--- src/rtl/line_drawer_stream_pkg.sv ---
// Shared types for the Bresenham line rasteriser: FSM state encoding.
package line_pkg;

  typedef enum logic [1:0] {
    IDLE = 2'd0,
    EMIT = 2'd1,
    WAIT = 2'd2,
    FIN  = 2'd3
  } line_state_e;

endpackage

--- src/rtl/line_drawer_stream_if.sv ---
// Command and pixel-stream bundle between a line requester/frame-buffer writer and the rasteriser.
interface line_drawer_stream_if #(
   parameter int COORD_W = 11
);
   // Pixel stream: a pixel moves when pix_valid && pix_ready at a rising clk edge; while
   // pix_valid is high and pix_ready low, pix_x/pix_y hold and pix_valid stays high.
   logic                      start;
   logic signed [COORD_W-1:0] x0;
   logic signed [COORD_W-1:0] y0;
   logic signed [COORD_W-1:0] x1;
   logic signed [COORD_W-1:0] y1;
   logic                      busy;
   logic signed [COORD_W-1:0] pix_x;
   logic signed [COORD_W-1:0] pix_y;
   logic                      pix_valid;
   logic                      pix_ready;
   logic                      done;

   modport master (
      input  start, x0, y0, x1, y1, pix_ready,
      output busy, pix_x, pix_y, pix_valid, done
   );

   modport slave (
      output start, x0, y0, x1, y1, pix_ready,
      input  busy, pix_x, pix_y, pix_valid, done
   );
endinterface

--- src/rtl/line_drawer_stream_step_timer.sv ---
// Loadable down-counter with a zero flag; paces the gap between successive pixels.
module step_timer #(
   parameter int W = 2
) (
   input  logic         clk,
   input  logic         reset,
   input  logic         load,
   input  logic         dec,
   input  logic [W-1:0] load_val,
   output logic         zero
);
   logic [W-1:0] count;

   always_ff @(posedge clk) begin
      if (reset) begin
         count <= '0;
      end else if (load) begin
         count <= load_val;
      end else if (dec && (count != '0)) begin
         count <= count - W'(1);
      end
   end

   assign zero = (count == '0);
endmodule

--- src/rtl/line_drawer_stream.sv ---
// Bresenham line rasteriser: captures endpoints on start and streams every pixel of the line.
module line_drawer_stream
   import line_pkg::*;
#(
   parameter int COORD_W  = 11,
   parameter int STEP_DIV = 1
) (
   input  logic                 clk,
   input  logic                 reset,
   line_drawer_stream_if.master bus,
   output logic [1:0]           dbg_state
);
   localparam logic [1:0] S_IDLE = IDLE;
   localparam logic [1:0] S_EMIT = EMIT;
   localparam logic [1:0] S_WAIT = WAIT;
   localparam logic [1:0] S_FIN  = FIN;

   localparam int TW = (STEP_DIV > 1) ? $clog2(STEP_DIV + 1) : 1;
   localparam logic [TW-1:0] LOAD_V = TW'((STEP_DIV > 1) ? (STEP_DIV - 2) : 0);
   localparam logic signed [COORD_W-1:0] ONE = COORD_W'(1);

   logic [1:0]                state;
   logic signed [COORD_W-1:0] x, y, x1_r, y1_r;
   logic signed [COORD_W+1:0] dx, dy, err;
   logic                      sx_neg, sy_neg;

   logic signed [COORD_W+1:0] x0e, y0e, x1e, y1e, dx_n, dy_n, err_next;
   logic signed [COORD_W+2:0] e2, dx_w, dy_w;
   logic                      step_x, step_y, at_end, hs;
   logic                      tmr_load, tmr_dec, tmr_zero;

   assign x0e = {{2{bus.x0[COORD_W-1]}}, bus.x0};
   assign y0e = {{2{bus.y0[COORD_W-1]}}, bus.y0};
   assign x1e = {{2{bus.x1[COORD_W-1]}}, bus.x1};
   assign y1e = {{2{bus.y1[COORD_W-1]}}, bus.y1};

   // dx is |x1-x0|, dy is -|y1-y0|, so the error term starts at their sum.
   assign dx_n = (x1e >= x0e) ? (x1e - x0e) : (x0e - x1e);
   assign dy_n = (y1e >= y0e) ? (y0e - y1e) : (y1e - y0e);

   assign e2   = $signed({err, 1'b0});
   assign dx_w = {dx[COORD_W+1], dx};
   assign dy_w = {dy[COORD_W+1], dy};

   assign step_x   = (e2 >= dy_w);
   assign step_y   = (e2 <= dx_w);
   assign err_next = err + (step_x ? dy : '0) + (step_y ? dx : '0);
   assign at_end   = (x == x1_r) && (y == y1_r);
   assign hs       = (state == S_EMIT) && bus.pix_ready;

   assign tmr_load = hs && !at_end;
   assign tmr_dec  = (state == S_WAIT);

   generate
      if (STEP_DIV > 1) begin : g_timer
         step_timer #(.W(TW)) u_timer (
            .clk      (clk),
            .reset    (reset),
            .load     (tmr_load),
            .dec      (tmr_dec),
            .load_val (LOAD_V),
            .zero     (tmr_zero)
         );
      end else begin : g_no_timer
         logic unused_tmr;
         assign unused_tmr = ^{tmr_load, tmr_dec, LOAD_V};
         assign tmr_zero   = 1'b1;
      end
   endgenerate

   always_ff @(posedge clk) begin
      if (reset) begin
         state  <= S_IDLE;
         x      <= '0;
         y      <= '0;
         x1_r   <= '0;
         y1_r   <= '0;
         dx     <= '0;
         dy     <= '0;
         err    <= '0;
         sx_neg <= 1'b0;
         sy_neg <= 1'b0;
      end else begin
         case (state)
            S_IDLE: begin
               if (bus.start) begin
                  x      <= bus.x0;
                  y      <= bus.y0;
                  x1_r   <= bus.x1;
                  y1_r   <= bus.y1;
                  dx     <= dx_n;
                  dy     <= dy_n;
                  err    <= dx_n + dy_n;
                  sx_neg <= !(bus.x0 < bus.x1);
                  sy_neg <= !(bus.y0 < bus.y1);
                  state  <= S_EMIT;
               end
            end
            S_EMIT: begin
               if (hs) begin
                  if (at_end) begin
                     state <= S_FIN;
                  end else begin
                     if (step_x) x <= sx_neg ? (x - ONE) : (x + ONE);
                     if (step_y) y <= sy_neg ? (y - ONE) : (y + ONE);
                     err   <= err_next;
                     state <= (STEP_DIV > 1) ? S_WAIT : S_EMIT;
                  end
               end
            end
            S_WAIT: begin
               if (tmr_zero) state <= S_EMIT;
            end
            default: state <= S_IDLE;
         endcase
      end
   end

   assign bus.pix_valid = (state == S_EMIT);
   assign bus.done      = (state == S_FIN);
   assign bus.busy      = (state != S_IDLE);
   assign bus.pix_x     = x;
   assign bus.pix_y     = y;
   assign dbg_state     = state;
endmodule
--- src/flat_wrapper.sv ---
// flat-port wrapper written by rule: the top's interface ports become plain ports
module line_drawer_stream_flat import line_pkg::*;
#(
   parameter int COORD_W  = 11,
   parameter int STEP_DIV = 1
)
  (clk, reset, dbg_state, bus_start, bus_x0, bus_y0, bus_x1, bus_y1, bus_pix_ready, bus_busy, bus_pix_x, bus_pix_y, bus_pix_valid, bus_done);
  line_drawer_stream_if #(.COORD_W(COORD_W)) bus_i ();
  input  logic clk;
  input  logic reset;
  output logic [1:0] dbg_state;
  input wire logic [$bits(bus_i.start)-1:0] bus_start;
  input wire logic [$bits(bus_i.x0)-1:0] bus_x0;
  input wire logic [$bits(bus_i.y0)-1:0] bus_y0;
  input wire logic [$bits(bus_i.x1)-1:0] bus_x1;
  input wire logic [$bits(bus_i.y1)-1:0] bus_y1;
  input wire logic [$bits(bus_i.pix_ready)-1:0] bus_pix_ready;
  output wire logic [$bits(bus_i.busy)-1:0] bus_busy;
  output wire logic [$bits(bus_i.pix_x)-1:0] bus_pix_x;
  output wire logic [$bits(bus_i.pix_y)-1:0] bus_pix_y;
  output wire logic [$bits(bus_i.pix_valid)-1:0] bus_pix_valid;
  output wire logic [$bits(bus_i.done)-1:0] bus_done;
  assign bus_i.start = bus_start;
  assign bus_i.x0 = bus_x0;
  assign bus_i.y0 = bus_y0;
  assign bus_i.x1 = bus_x1;
  assign bus_i.y1 = bus_y1;
  assign bus_i.pix_ready = bus_pix_ready;
  assign bus_busy = bus_i.busy;
  assign bus_pix_x = bus_i.pix_x;
  assign bus_pix_y = bus_i.pix_y;
  assign bus_pix_valid = bus_i.pix_valid;
  assign bus_done = bus_i.done;
  line_drawer_stream #(.COORD_W(COORD_W), .STEP_DIV(STEP_DIV)) u_core (.clk(clk), .reset(reset), .bus(bus_i), .dbg_state(dbg_state));
endmodule
--- config.mk ---
export PLATFORM = asap7
export DESIGN_NAME = line_drawer_stream_flat
export DESIGN_NICKNAME = d
export VERILOG_FILES = /design/src/rtl/line_drawer_stream_pkg.sv /design/src/rtl/line_drawer_stream_if.sv /design/src/rtl/line_drawer_stream_step_timer.sv /design/src/rtl/line_drawer_stream.sv /design/src/flat_wrapper.sv
export SDC_FILE = /design/constraint.sdc
export NUM_CORES = 1
export LEC_CHECK = 0
export BUFFER_PORTS_ARGS = -buffer_cell BUFx2_ASAP7_75t_R
export CORE_MARGIN = 1.5
export CORE_UTILIZATION = 40
export CORNER = WC
export CTS_BUF_LIST = BUFx4_ASAP7_75t_R
export CTS_CLUSTER_SIZE = 40
export DETAILED_ROUTE_END_ITERATION = 8
export GPL_ROUTABILITY_DRIVEN = 0
export GPL_TIMING_DRIVEN = 0
export PLACE_DENSITY = 0.67
export RECOVER_POWER = 50
export SYNTH_ARGS = -nofsm -noshare
export SYNTH_HDL_FRONTEND = slang
export SYNTH_SLANG_ARGS = --single-unit
--- constraint.sdc ---
# times in ps, capacitances in fF
create_clock -name clk -period 3140 [get_ports clk]
set_clock_uncertainty 20 [all_clocks]
set_input_delay 471 -clock clk [delete_from_list [all_inputs] [get_ports clk]]
set_output_delay 471 -clock clk [all_outputs]
set_load 1 [all_outputs]
==> results of run 1 <==
[stage by stage]
| step | worst slack [ps] | total power [uW] | cells | hold WS, ps |
|---|---|---|---|---|
| 6_report | 1707 | 122.9 | 1327 | 73.49 |
| 5_1_grt | 1656 | 127.1 | 1327 | 79.12 |
| 4_1_cts | 1701 | 122.8 | 1327 | 74.21 |
| 3_5_place_dp | 1691 | 109.8 | 1311 | 73.50 |
| 3_3_place_gp | 1697 | 109.2 | 1311 | 73.14 |
| 2_1_floorplan | 1783 | 98.85 | 1107 | 65.98 |
[layout make-up]
cell class              instances  area share
multi-input cells             797      0.6617
plain buffers                 104     0.05477
inverters                     122     0.03767
clock inverters                 7    0.003583
repair buffers                 72     0.03685
flip-flops and latches         84      0.1720
well taps                     132     0.02702
clock buffers                   9    0.006449
[per-layer routing]
| metal | up-vias | routed length [um] | share of wire |
|---|---|---|---|
| M2 | 5758 | 1366 | 0.41 |
| M1 | 3935 | - | - |
| M3 | 629 | 1565 | 0.47 |
| M6 | 0 | 0 | 0 |
| M7 | - | 0 | 0 |
| M4 | 54 | 361 | 0.11 |
| M5 | 0 | 53 | 0.016 |
[cell families (layout without fill, tap and decap cells)]
logic type / after synthesis / after routing
AND/OR/NAND/NOR: 314 / 314
AO/OA/AOI/OAI: 311 / 311
buffers and inverters: 226 / 314
XOR/XNOR: 103 / 103
flip-flops: 84 / 84
adder cells (fa/ha/maj): 69 / 69
[path summary, 6_finish.rpt]
kind                                     from                               end  slack (ps)  depth (start not counted)
max                u_core.err[0]$_SDFFE_PP0P_       u_core.err[11]$_SDFFE_PP0P_        1707                         28
min reg2reg  u_core.bus.pix_x[3]$_SDFFE_PP0P_  u_core.bus.pix_x[3]$_SDFFE_PP0P_          73                          1
max reg2reg        u_core.err[0]$_SDFFE_PP0P_       u_core.err[11]$_SDFFE_PP0P_        1707                         28
min          u_core.bus.pix_x[3]$_SDFFE_PP0P_  u_core.bus.pix_x[3]$_SDFFE_PP0P_          73                          1
[where the power goes]
| group | leakage, uW | switching, uW | internal (uW) |
|---|---|---|---|
| Sequential | 0.235 | 3.48 | 29.4 |
| Combinational | 1.28 | 35.5 | 39.1 |
| Clock | 0.0223 | 9.11 | 4.75 |
[flip-flops by register name, indices dropped and copies added (netlist names), 2 cells and up]
signal            cells
u_core.bus.pix_x     11
u_core.x1_r          11
u_core.bus.pix_y     11
u_core.y1_r          11
u_core.dy            12
u_core.dx            11
u_core.dbg_state      2
u_core.err           13
[cell usage in the layout, fill, tap and decap left out, types with 24 or more instances in the layout]
cell type  netlist  routed
OA211x2         95      95
OR2x2           29      29
INVx1          120     120
XOR2x2          36      36
NOR2x1          37      37
AOI211x1        30      30
NAND2x1        112     112
OA21x2          31      31
AND3x1          25      25
BUFx2           98     170
XNOR2x2         62      62
OR3x1           24      24
AO21x1          60      60
DFFHQNx1        84      84
AND2x2          42      42
MAJx2           51      51
==> flow_summary.yaml, run 1 <==
cells_and_area:
  nNetsFinal: 1256
  syn_to_final_growth_pct: 7.981
  multi_input_area_um2: 94.25
  diodes: 0
  regArea_um2: 24.49
  final_core_util: 0.4405
  num-fill-cells: 1677
  drive_gt1_frac: 0.4711
  design_area_um2: 142.4
floorplanning:
  start_util: 0.4080
  pin_count: 75
  die_area_um2: 447.7
  rows: 66
  die_h_um: 21.16
  dieWidth_um: 21.16
  core_area_um2: 323.3
yosys:
  yosysTopAreaCell: "DFFHQNx1"
  syn-cell-area_um2: 131.9
  syn_area_per_cell_um2: 0.1192
  synth_compound_area_frac: 0.2940
  synth-simple-area-share: 0.2161
  synthTopCellsByArea: "DFFHQNx1 (19%), OA211x2 (8.4%), XNOR2x2 (7.5%)"
  synth_xor_xnor_area_share: 0.1258
  yosysUniqueCellTypes: 44
  async_flop_share: 0
  yosys_warnings: 1
  synth-seq-cells: 84
  yosysSeqAreaShare: 0.1857
  ys.flop_type: "DFFHQNx1"
  synthTopCellsByCount: "INVx1 (120), NAND2x1 (112), BUFx2 (98)"
  synth_comb_area_leader: "compound AO/OA/AOI/OAI gates"
  synth_nets: 1173
  synth_top_area_frac: 0.1857
  synth_adder_area_share: 0.07859
  yosysMostFrequentCell: "INVx1"
  postSynthCellCount: 1107
route:
  wl_mm: 3.347
  vias: 10376
  post_drt_wl_per_cell_um: 2.522
  ant_nets: 0
  firstDrtPassIters: 4
  route.detailed.drc: 0
  viasPerCell: 7.819
  drt_iter0_drc: 215
power:
  power_density_nw_per_um2: 862.8
  p_leak_uw: 1.540
  ir_drop_v: 0.0002568
clock_tree:
  cts_tree: "done"
  cts_max_level: 3
  insertion_delay_ps: 97
  postCtsHoldBufs: 0
  numClockSinks: 84
  cts_root_buf: "BUFx4"
  cts_resized: 0
  cts_setup_buffers: 0
  clockBufferDepth: 2
  cts_buffers: 9
  clkTransAtPathRegs_ps: 42
worst_setup_path:
  worstSetupPathType: "reg -> reg"
  worstSetupEndpointType: "flop"
  required_ps: 3217
  critPathTopFamily: "adder cells"
  cp-start-kind: "flop"
  critPathMaxStageDelay_ps: 107
  path_buf_inv: 4
  cp_common_cell: "MAJx2"
  critPathMaxFanout: 10
  crit_arrival_ps: 1510
  critPathSlowestCell: "DFFHQNx1"
global_routing:
  grt_most_used_layer: "M2"
  grt_pass1_vias: 9062
  grt_start_max_net_pins: 15
  grt_usage: 0.08823
  grt_pass1_wl_mm: 5.063
  use_m4: 0.02233
  grt_util_m3: 0.1699
  globalRouteOverflowTotal: 0
  gr-usage-m2: 0.2227
sta:
  fmax_mhz: 697.9
  final_min_period_over_clock_period: 0.4563
  rsz0062_at_grt: "false"
  tightest_slew_ps: 175.9
  slew_viol_final: 0
  min_period_ps: 1433
  tns_ps: 0
  hold_violations: 0
  final-setup-viol-count: 0
  slew_headroom: 0.4502
outcome:
  status: "complete, no violations"
place:
  io_buffer_count: 72
  dpl_cell_area_um2: 141.0
  dp_hpwl_mm: 2.793
min_path:
  hold_path.class: "reg -> reg"
run:
  cap_violations: 0
(Power assumes the default switching activity.)
==> run 2, diff against run 1 <==
Settings changed: PLACE_DENSITY 0.67 to 0.69.
Clock period 3140 ps to 1215 ps, I/O delays scaled along.
==> run 2 against run 1 <==
Effect of this change:
- the run now ends with negative setup slack unresolved
- cell count is 1.9% higher
- critical endpoint is now u_core.err[12]$_SDFFE_PP0P_
- final area up 1.5%
- count of clock-buffer cells in the layout up 2
- critical path type unchanged
==> flow_summary.yaml, run 2 (synthesized netlist as in run 1, its figures left out) <==
outcome:
  status: "complete, but fails checks"
  violations: "negative setup slack"
power:
  power_density_nw_per_um2: 2229
  p_leak_uw: 1.576
  ir_drop_v: 0.0006748
  totalPowerFinal_uw: 322.3
route:
  viasPerCell: 7.853
  drt_iter0_drc: 224
  m3_length_mm: 1.585
  vias: 10617
  routed-wl-m4_um: 353
  routedLengthm2_mm: 1.366
  ant_nets: 0
  firstDrtPassIters: 4
  post_drt_wl_per_cell_um: 2.489
  wl_mm: 3.365
  route.detailed.drc: 0
worst_setup_path:
  critPathMaxFanout: 3
  cp-start-kind: "flop"
  reg2reg_depth: 28
  crit_start: "u_core.err[0]$_SDFFE_PP0P_"
  critPathMaxStageDelay_ps: 93
  crit_arrival_ps: 1355
  cp_common_cell: "MAJx2"
  worstSetupEndpointType: "flop"
  critPathSlowestCell: "DFFHQNx1"
  worstReg2RegStart: "u_core.err[0]$_SDFFE_PP0P_"
  worstSetupPathType: "reg -> reg"
  required_ps: 1274
clock_tree:
  cts_tree: "done"
  cts_max_level: 3
  clkTransAtPathRegs_ps: 41
  insertion_delay_ps: 98
  cts_root_buf: "BUFx4"
  postCtsHoldBufs: 0
  clockBufferDepth: 2
  numClockSinks: 84
  cts_buffers: 9
floorplanning:
  dieWidth_um: 21.16
  rows: 66
  die_h_um: 21.16
  die_area_um2: 447.7
  core_area_um2: 323.3
  start_util: 0.4080
  pin_count: 75
cells_and_area:
  largest_register_ffs: 13
  num-fill-cells: 1714
  nNetsFinal: 1281
  diodes: 0
  layout_common_cells: "BUFx2 (191), INVx1 (119), NAND2x1 (112)"
  design_area_um2: 144.6
  syn_to_final_growth_pct: 9.595
  top_register: "u_core.err"
  final_core_util: 0.4471
  layout_commonest_cell: "BUFx2"
  reg_top3: "u_core.err: 13 flops, u_core.dy: 12 flops"
  drive_gt1_frac: 0.4844
min_path:
  hp-start: "u_core.bus.pix_x[3]$_SDFFE_PP0P_"
  whs_path_depth: 1
  hold_path.class: "reg -> reg"
run:
  cap_violations: 0
sta:
  rsz0062_at_grt: "true"
  hold_violations: 0
  fmax_mhz: 771.4
  tns_ps: -216.2
  min_period_ps: 1296
  fin_ws_ps: -81.30
  slew_headroom: 0.4306
  final_min_period_over_clock_period: 1.067
  slew_viol_final: 0
  final-setup-viol-count: 3
  tightest_slew_ps: 182.2
global_routing:
  grt_start_max_net_pins: 14
  grt_usage: 0.08701
  globalRouteOverflowTotal: 0
  grt_pass1_wl_mm: 4.993
  grt_pass1_vias: 9064
place:
  pre_cts_ws_ps: -183.1
  io_buffer_count: 72
  dpl_cell_area_um2: 141.2
  dp_hpwl_mm: 2.779
run 2: cell types whose count changed in the layout (fill, tap and decap cells not counted), sizes merged:
cell and change:
BUF +27, INV -2
run 2: per-layer routing:
metal,track usage,vias to the layer above,share of wire
M5,0.01296,2,0.018
M6,0,0,0
M1,-,3984,-
M2,0.2174,5897,0.41
M4,0.01942,66,0.10
M7,0,-,0
M3,0.1713,668,0.47
run 2: final cells by class:
type	count	area (um2)	area share
Clock inverter	5	0.3499	0.002421
Buffer	101	7.655	0.05295
Tap cell	132	3.849	0.02663
Inverter	122	5.380	0.03722
Timing Repair Buffer	100	7.334	0.05073
Multi-Input combinational cell	797	94.38	0.6528
Sequential cell	84	24.49	0.1694
Clock buffer	11	1.123	0.007766
run 2: final timing paths:
kind / to / slack, ps
hold reg to reg: u_core.bus.pix_x[3]$_SDFFE_PP0P_ / 74
hold / removal: u_core.bus.pix_x[3]$_SDFFE_PP0P_ / 74
setup / recovery: u_core.err[12]$_SDFFE_PP0P_ / -81
setup reg to reg: u_core.err[12]$_SDFFE_PP0P_ / -81
run 2: repair_timing:
action                     CTS  global route
cloned                       0             0
gates resized for setup      3             2
setup buffers               15            13
setup endpoints to repair    4             4
pin swaps                   14            13
hold endpoints to repair     0             0
run 2: report_power, final:
group / switching (uW) / total (uW) / internal [uW] / leakage [uW]
clock: 22.6 / 36.6 / 13.9 / 0.0231
combinational: 93.3 / 201 / 106 / 1.32
sequential: 8.76 / 84.9 / 76.0 / 0.235
run 2: critical path, delay by kind of cell, from the launching register on:
family	cells	cell delay [ps]
adder cells (fa/ha/maj)	16	735
AO/OA/AOI/OAI	5	179
AND/OR/NAND/NOR	3	112
flip-flops	1	93
buffers and inverters	3	87
XOR/XNOR	1	49
run 2: per-stage QoR:
stage	hold slack [ps]	std cells
5_1_grt	77.40	1352
4_1_cts	73.10	1340
6_report	74.31	1352
3_3_place_gp	70.74	1311
3_5_place_dp	72.32	1311
2_1_floorplan	65.98	1107
==> run 3, diff against run 2 <==
Settings changed: BUFFER_PORTS_ARGS -buffer_cell BUFx2_ASAP7_75t_R to -buffer_cell BUFx3_ASAP7_75t_R, SETUP_SLACK_MARGIN set to 20.0.
==> run 3 against run 2 <==
Effect of this change:
- power increased by 2.8%
- combinational power increased by 4%
- non-clock buffer count increased by 13
- via count decreased by 0.51%
- first-iteration DRC count decreased by 9.4%
- sequential power about the same
- largest power group unchanged
- register-to-register slack got worse by 44 ps
- the run still ends with negative setup slack unresolved
- die area unchanged
- critical path depth increased by 2
- core utilization increased by 0.67 points
==> flow_summary.yaml, run 3 (synthesized netlist as in run 1, its figures left out) <==
power:
  swShare: 0.3901
  p_sw_uw: 129.2
  ir_drop_v: 0.0005892
  totalPowerFinal_uw: 331.2
  clkPwrFrac: 0.114
  power_density_nw_per_um2: 2257
  combPwrFrac: 0.630
  p_int_uw: 200.3
  p_leak_uw: 1.625
  seqPwrFrac: 0.257
cells_and_area:
  syn_to_final_growth_pct: 11.24
  drive_gt1_frac: 0.4907
  multi_input_area_um2: 94.43
  design_area_um2: 146.7
  reg_top3: "u_core.err: 13 flops, u_core.dy: 12 flops"
  nNetsFinal: 1294
  regArea_um2: 24.49
  layout_commonest_cell: "BUFx2"
  layout_common_cells: "BUFx2 (154), INVx1 (119), NAND2x1 (111)"
  top_register: "u_core.err"
  final_core_util: 0.4538
  largest_register_ffs: 13
  num-fill-cells: 1681
  diodes: 0
global_routing:
  use_m4: 0.02438
  grt_pass1_vias: 9158
  grt_start_max_net_pins: 16
  grt_util_m3: 0.1749
  grt_most_used_layer: "M2"
  globalRouteOverflowTotal: 0
  grt_usage: 0.08908
  grt_pass1_wl_mm: 5.088
  gr-usage-m2: 0.2183
route:
  post_drt_wl_per_cell_um: 2.503
  firstDrtPassIters: 4
  routed-wl-m4_um: 397
  ant_nets: 0
  wl_mm: 3.417
  m3_length_mm: 1.623
  route.detailed.drc: 0
  routedLengthm2_mm: 1.335
  viasPerCell: 7.738
  drt_iter0_drc: 203
  vias: 10563
clock_tree:
  cts_max_level: 3
  cts_root_buf: "BUFx4"
  insertion_delay_ps: 100
  clockBufferDepth: 2
  cts_tree: "done"
  clkTransAtPathRegs_ps: 44
  cts_buffers: 9
  postCtsHoldBufs: 0
  numClockSinks: 84
worst_setup_path:
  critPathMaxFanout: 3
  worstSetupEndpointType: "flop"
  worstReg2RegStart: "u_core.err[0]$_SDFFE_PP0P_"
  cp-start-kind: "flop"
  critPathSlowestCell: "DFFHQNx1"
  required_ps: 1292
  crit_arrival_ps: 1418
  crit_start: "u_core.err[0]$_SDFFE_PP0P_"
  critPathMaxStageDelay_ps: 96
  worstSetupPathType: "reg -> reg"
  cp_common_cell: "MAJx2"
sta:
  final-setup-viol-count: 5
  hold_violations: 0
  rsz0062_at_grt: "true"
  slew_headroom: 0.4651
  tightest_slew_ps: 171.2
  min_period_ps: 1341
  slew_viol_final: 0
  fin_ws_ps: -125.7
  final_min_period_over_clock_period: 1.103
  fmax_mhz: 745.9
floorplanning:
  die_area_um2: 447.7
  core_area_um2: 323.3
  die_h_um: 21.16
  rows: 66
  start_util: 0.4080
  dieWidth_um: 21.16
  pin_count: 75
place:
  dp_hpwl_mm: 2.774
  dpl_cell_area_um2: 142.2
  io_buffer_count: 72
outcome:
  violations: "negative setup slack"
  status: "complete, but fails checks"
min_path:
  hp-start: "u_core.bus.pix_x[3]$_SDFFE_PP0P_"
  hold_path.class: "reg -> reg"
run:
  cap_violations: 0
[run 3: worst max-delay path, delay by kind of cell (launching register included)]
kind	cells	cell delay (ps)
compound gates	5	190
xor+xnor	2	104
fa+ha+maj	15	673
buf+inv	5	152
flops	1	96
simple gates	3	98
[run 3: final timing paths]
check,endpoint,slack (ps),cells past startpoint
worst max register to register,u_core.err[11]$_SDFFE_PP0P_,-126,30
worst min-delay path,u_core.bus.pix_x[3]$_SDFFE_PP0P_,74,1
worst min register to register,u_core.bus.pix_x[3]$_SDFFE_PP0P_,74,1
worst max-delay path,u_core.err[11]$_SDFFE_PP0P_,-126,30
[run 3: stage by stage]
stage          cells  setup TNS, ps  hold slack (ps)  worst slack, ps
2_1_floorplan   1107         -182.2            65.98           -110.0
3_3_place_gp    1311         -371.7            72.17           -172.9
3_5_place_dp    1311         -406.5            72.97           -182.1
4_1_cts         1357         -303.6            72.99           -108.6
5_1_grt         1365         -553.6            80.09           -150.2
6_report        1365         -447.1            73.55           -125.7
[run 3: cell type report]
class,instances,area share
timing repair buffer,114,0.06310
clock buffer,9,0.006260
buffer,100,0.05167
multi-input combinational,797,0.6436
clock inverter,7,0.005564
inverter,122,0.03667
tap,132,0.02623
sequential,84,0.1669
[run 3: repair_timing]
| item | CTS | global route |
|---|---|---|
| cloned | 0 | 0 |
| pin swaps | 14 | 12 |
| endpoints found under the setup margin | 5 | 7 |
| resized for setup | 4 | 4 |
| setup buffers | 34 | 9 |
[run 3: power groups by stage]
stage          clock network (uW)  registers, uW  logic [uW]
2_1_floorplan                   0           86.0         169
3_3_place_gp                    0           87.7         195
3_5_place_dp                    0           87.8         196
4_1_cts                      37.7           84.8         205
5_1_grt                      39.5           85.4         217
6_report                     37.6           85.0         209
[run 3: routing by layer]
layer  up-vias  share of wire
M6           0              0
M1        4010              -
M5           0          0.018
M3         671           0.47
M2        5814           0.39
M4          68           0.12
M7           -              0
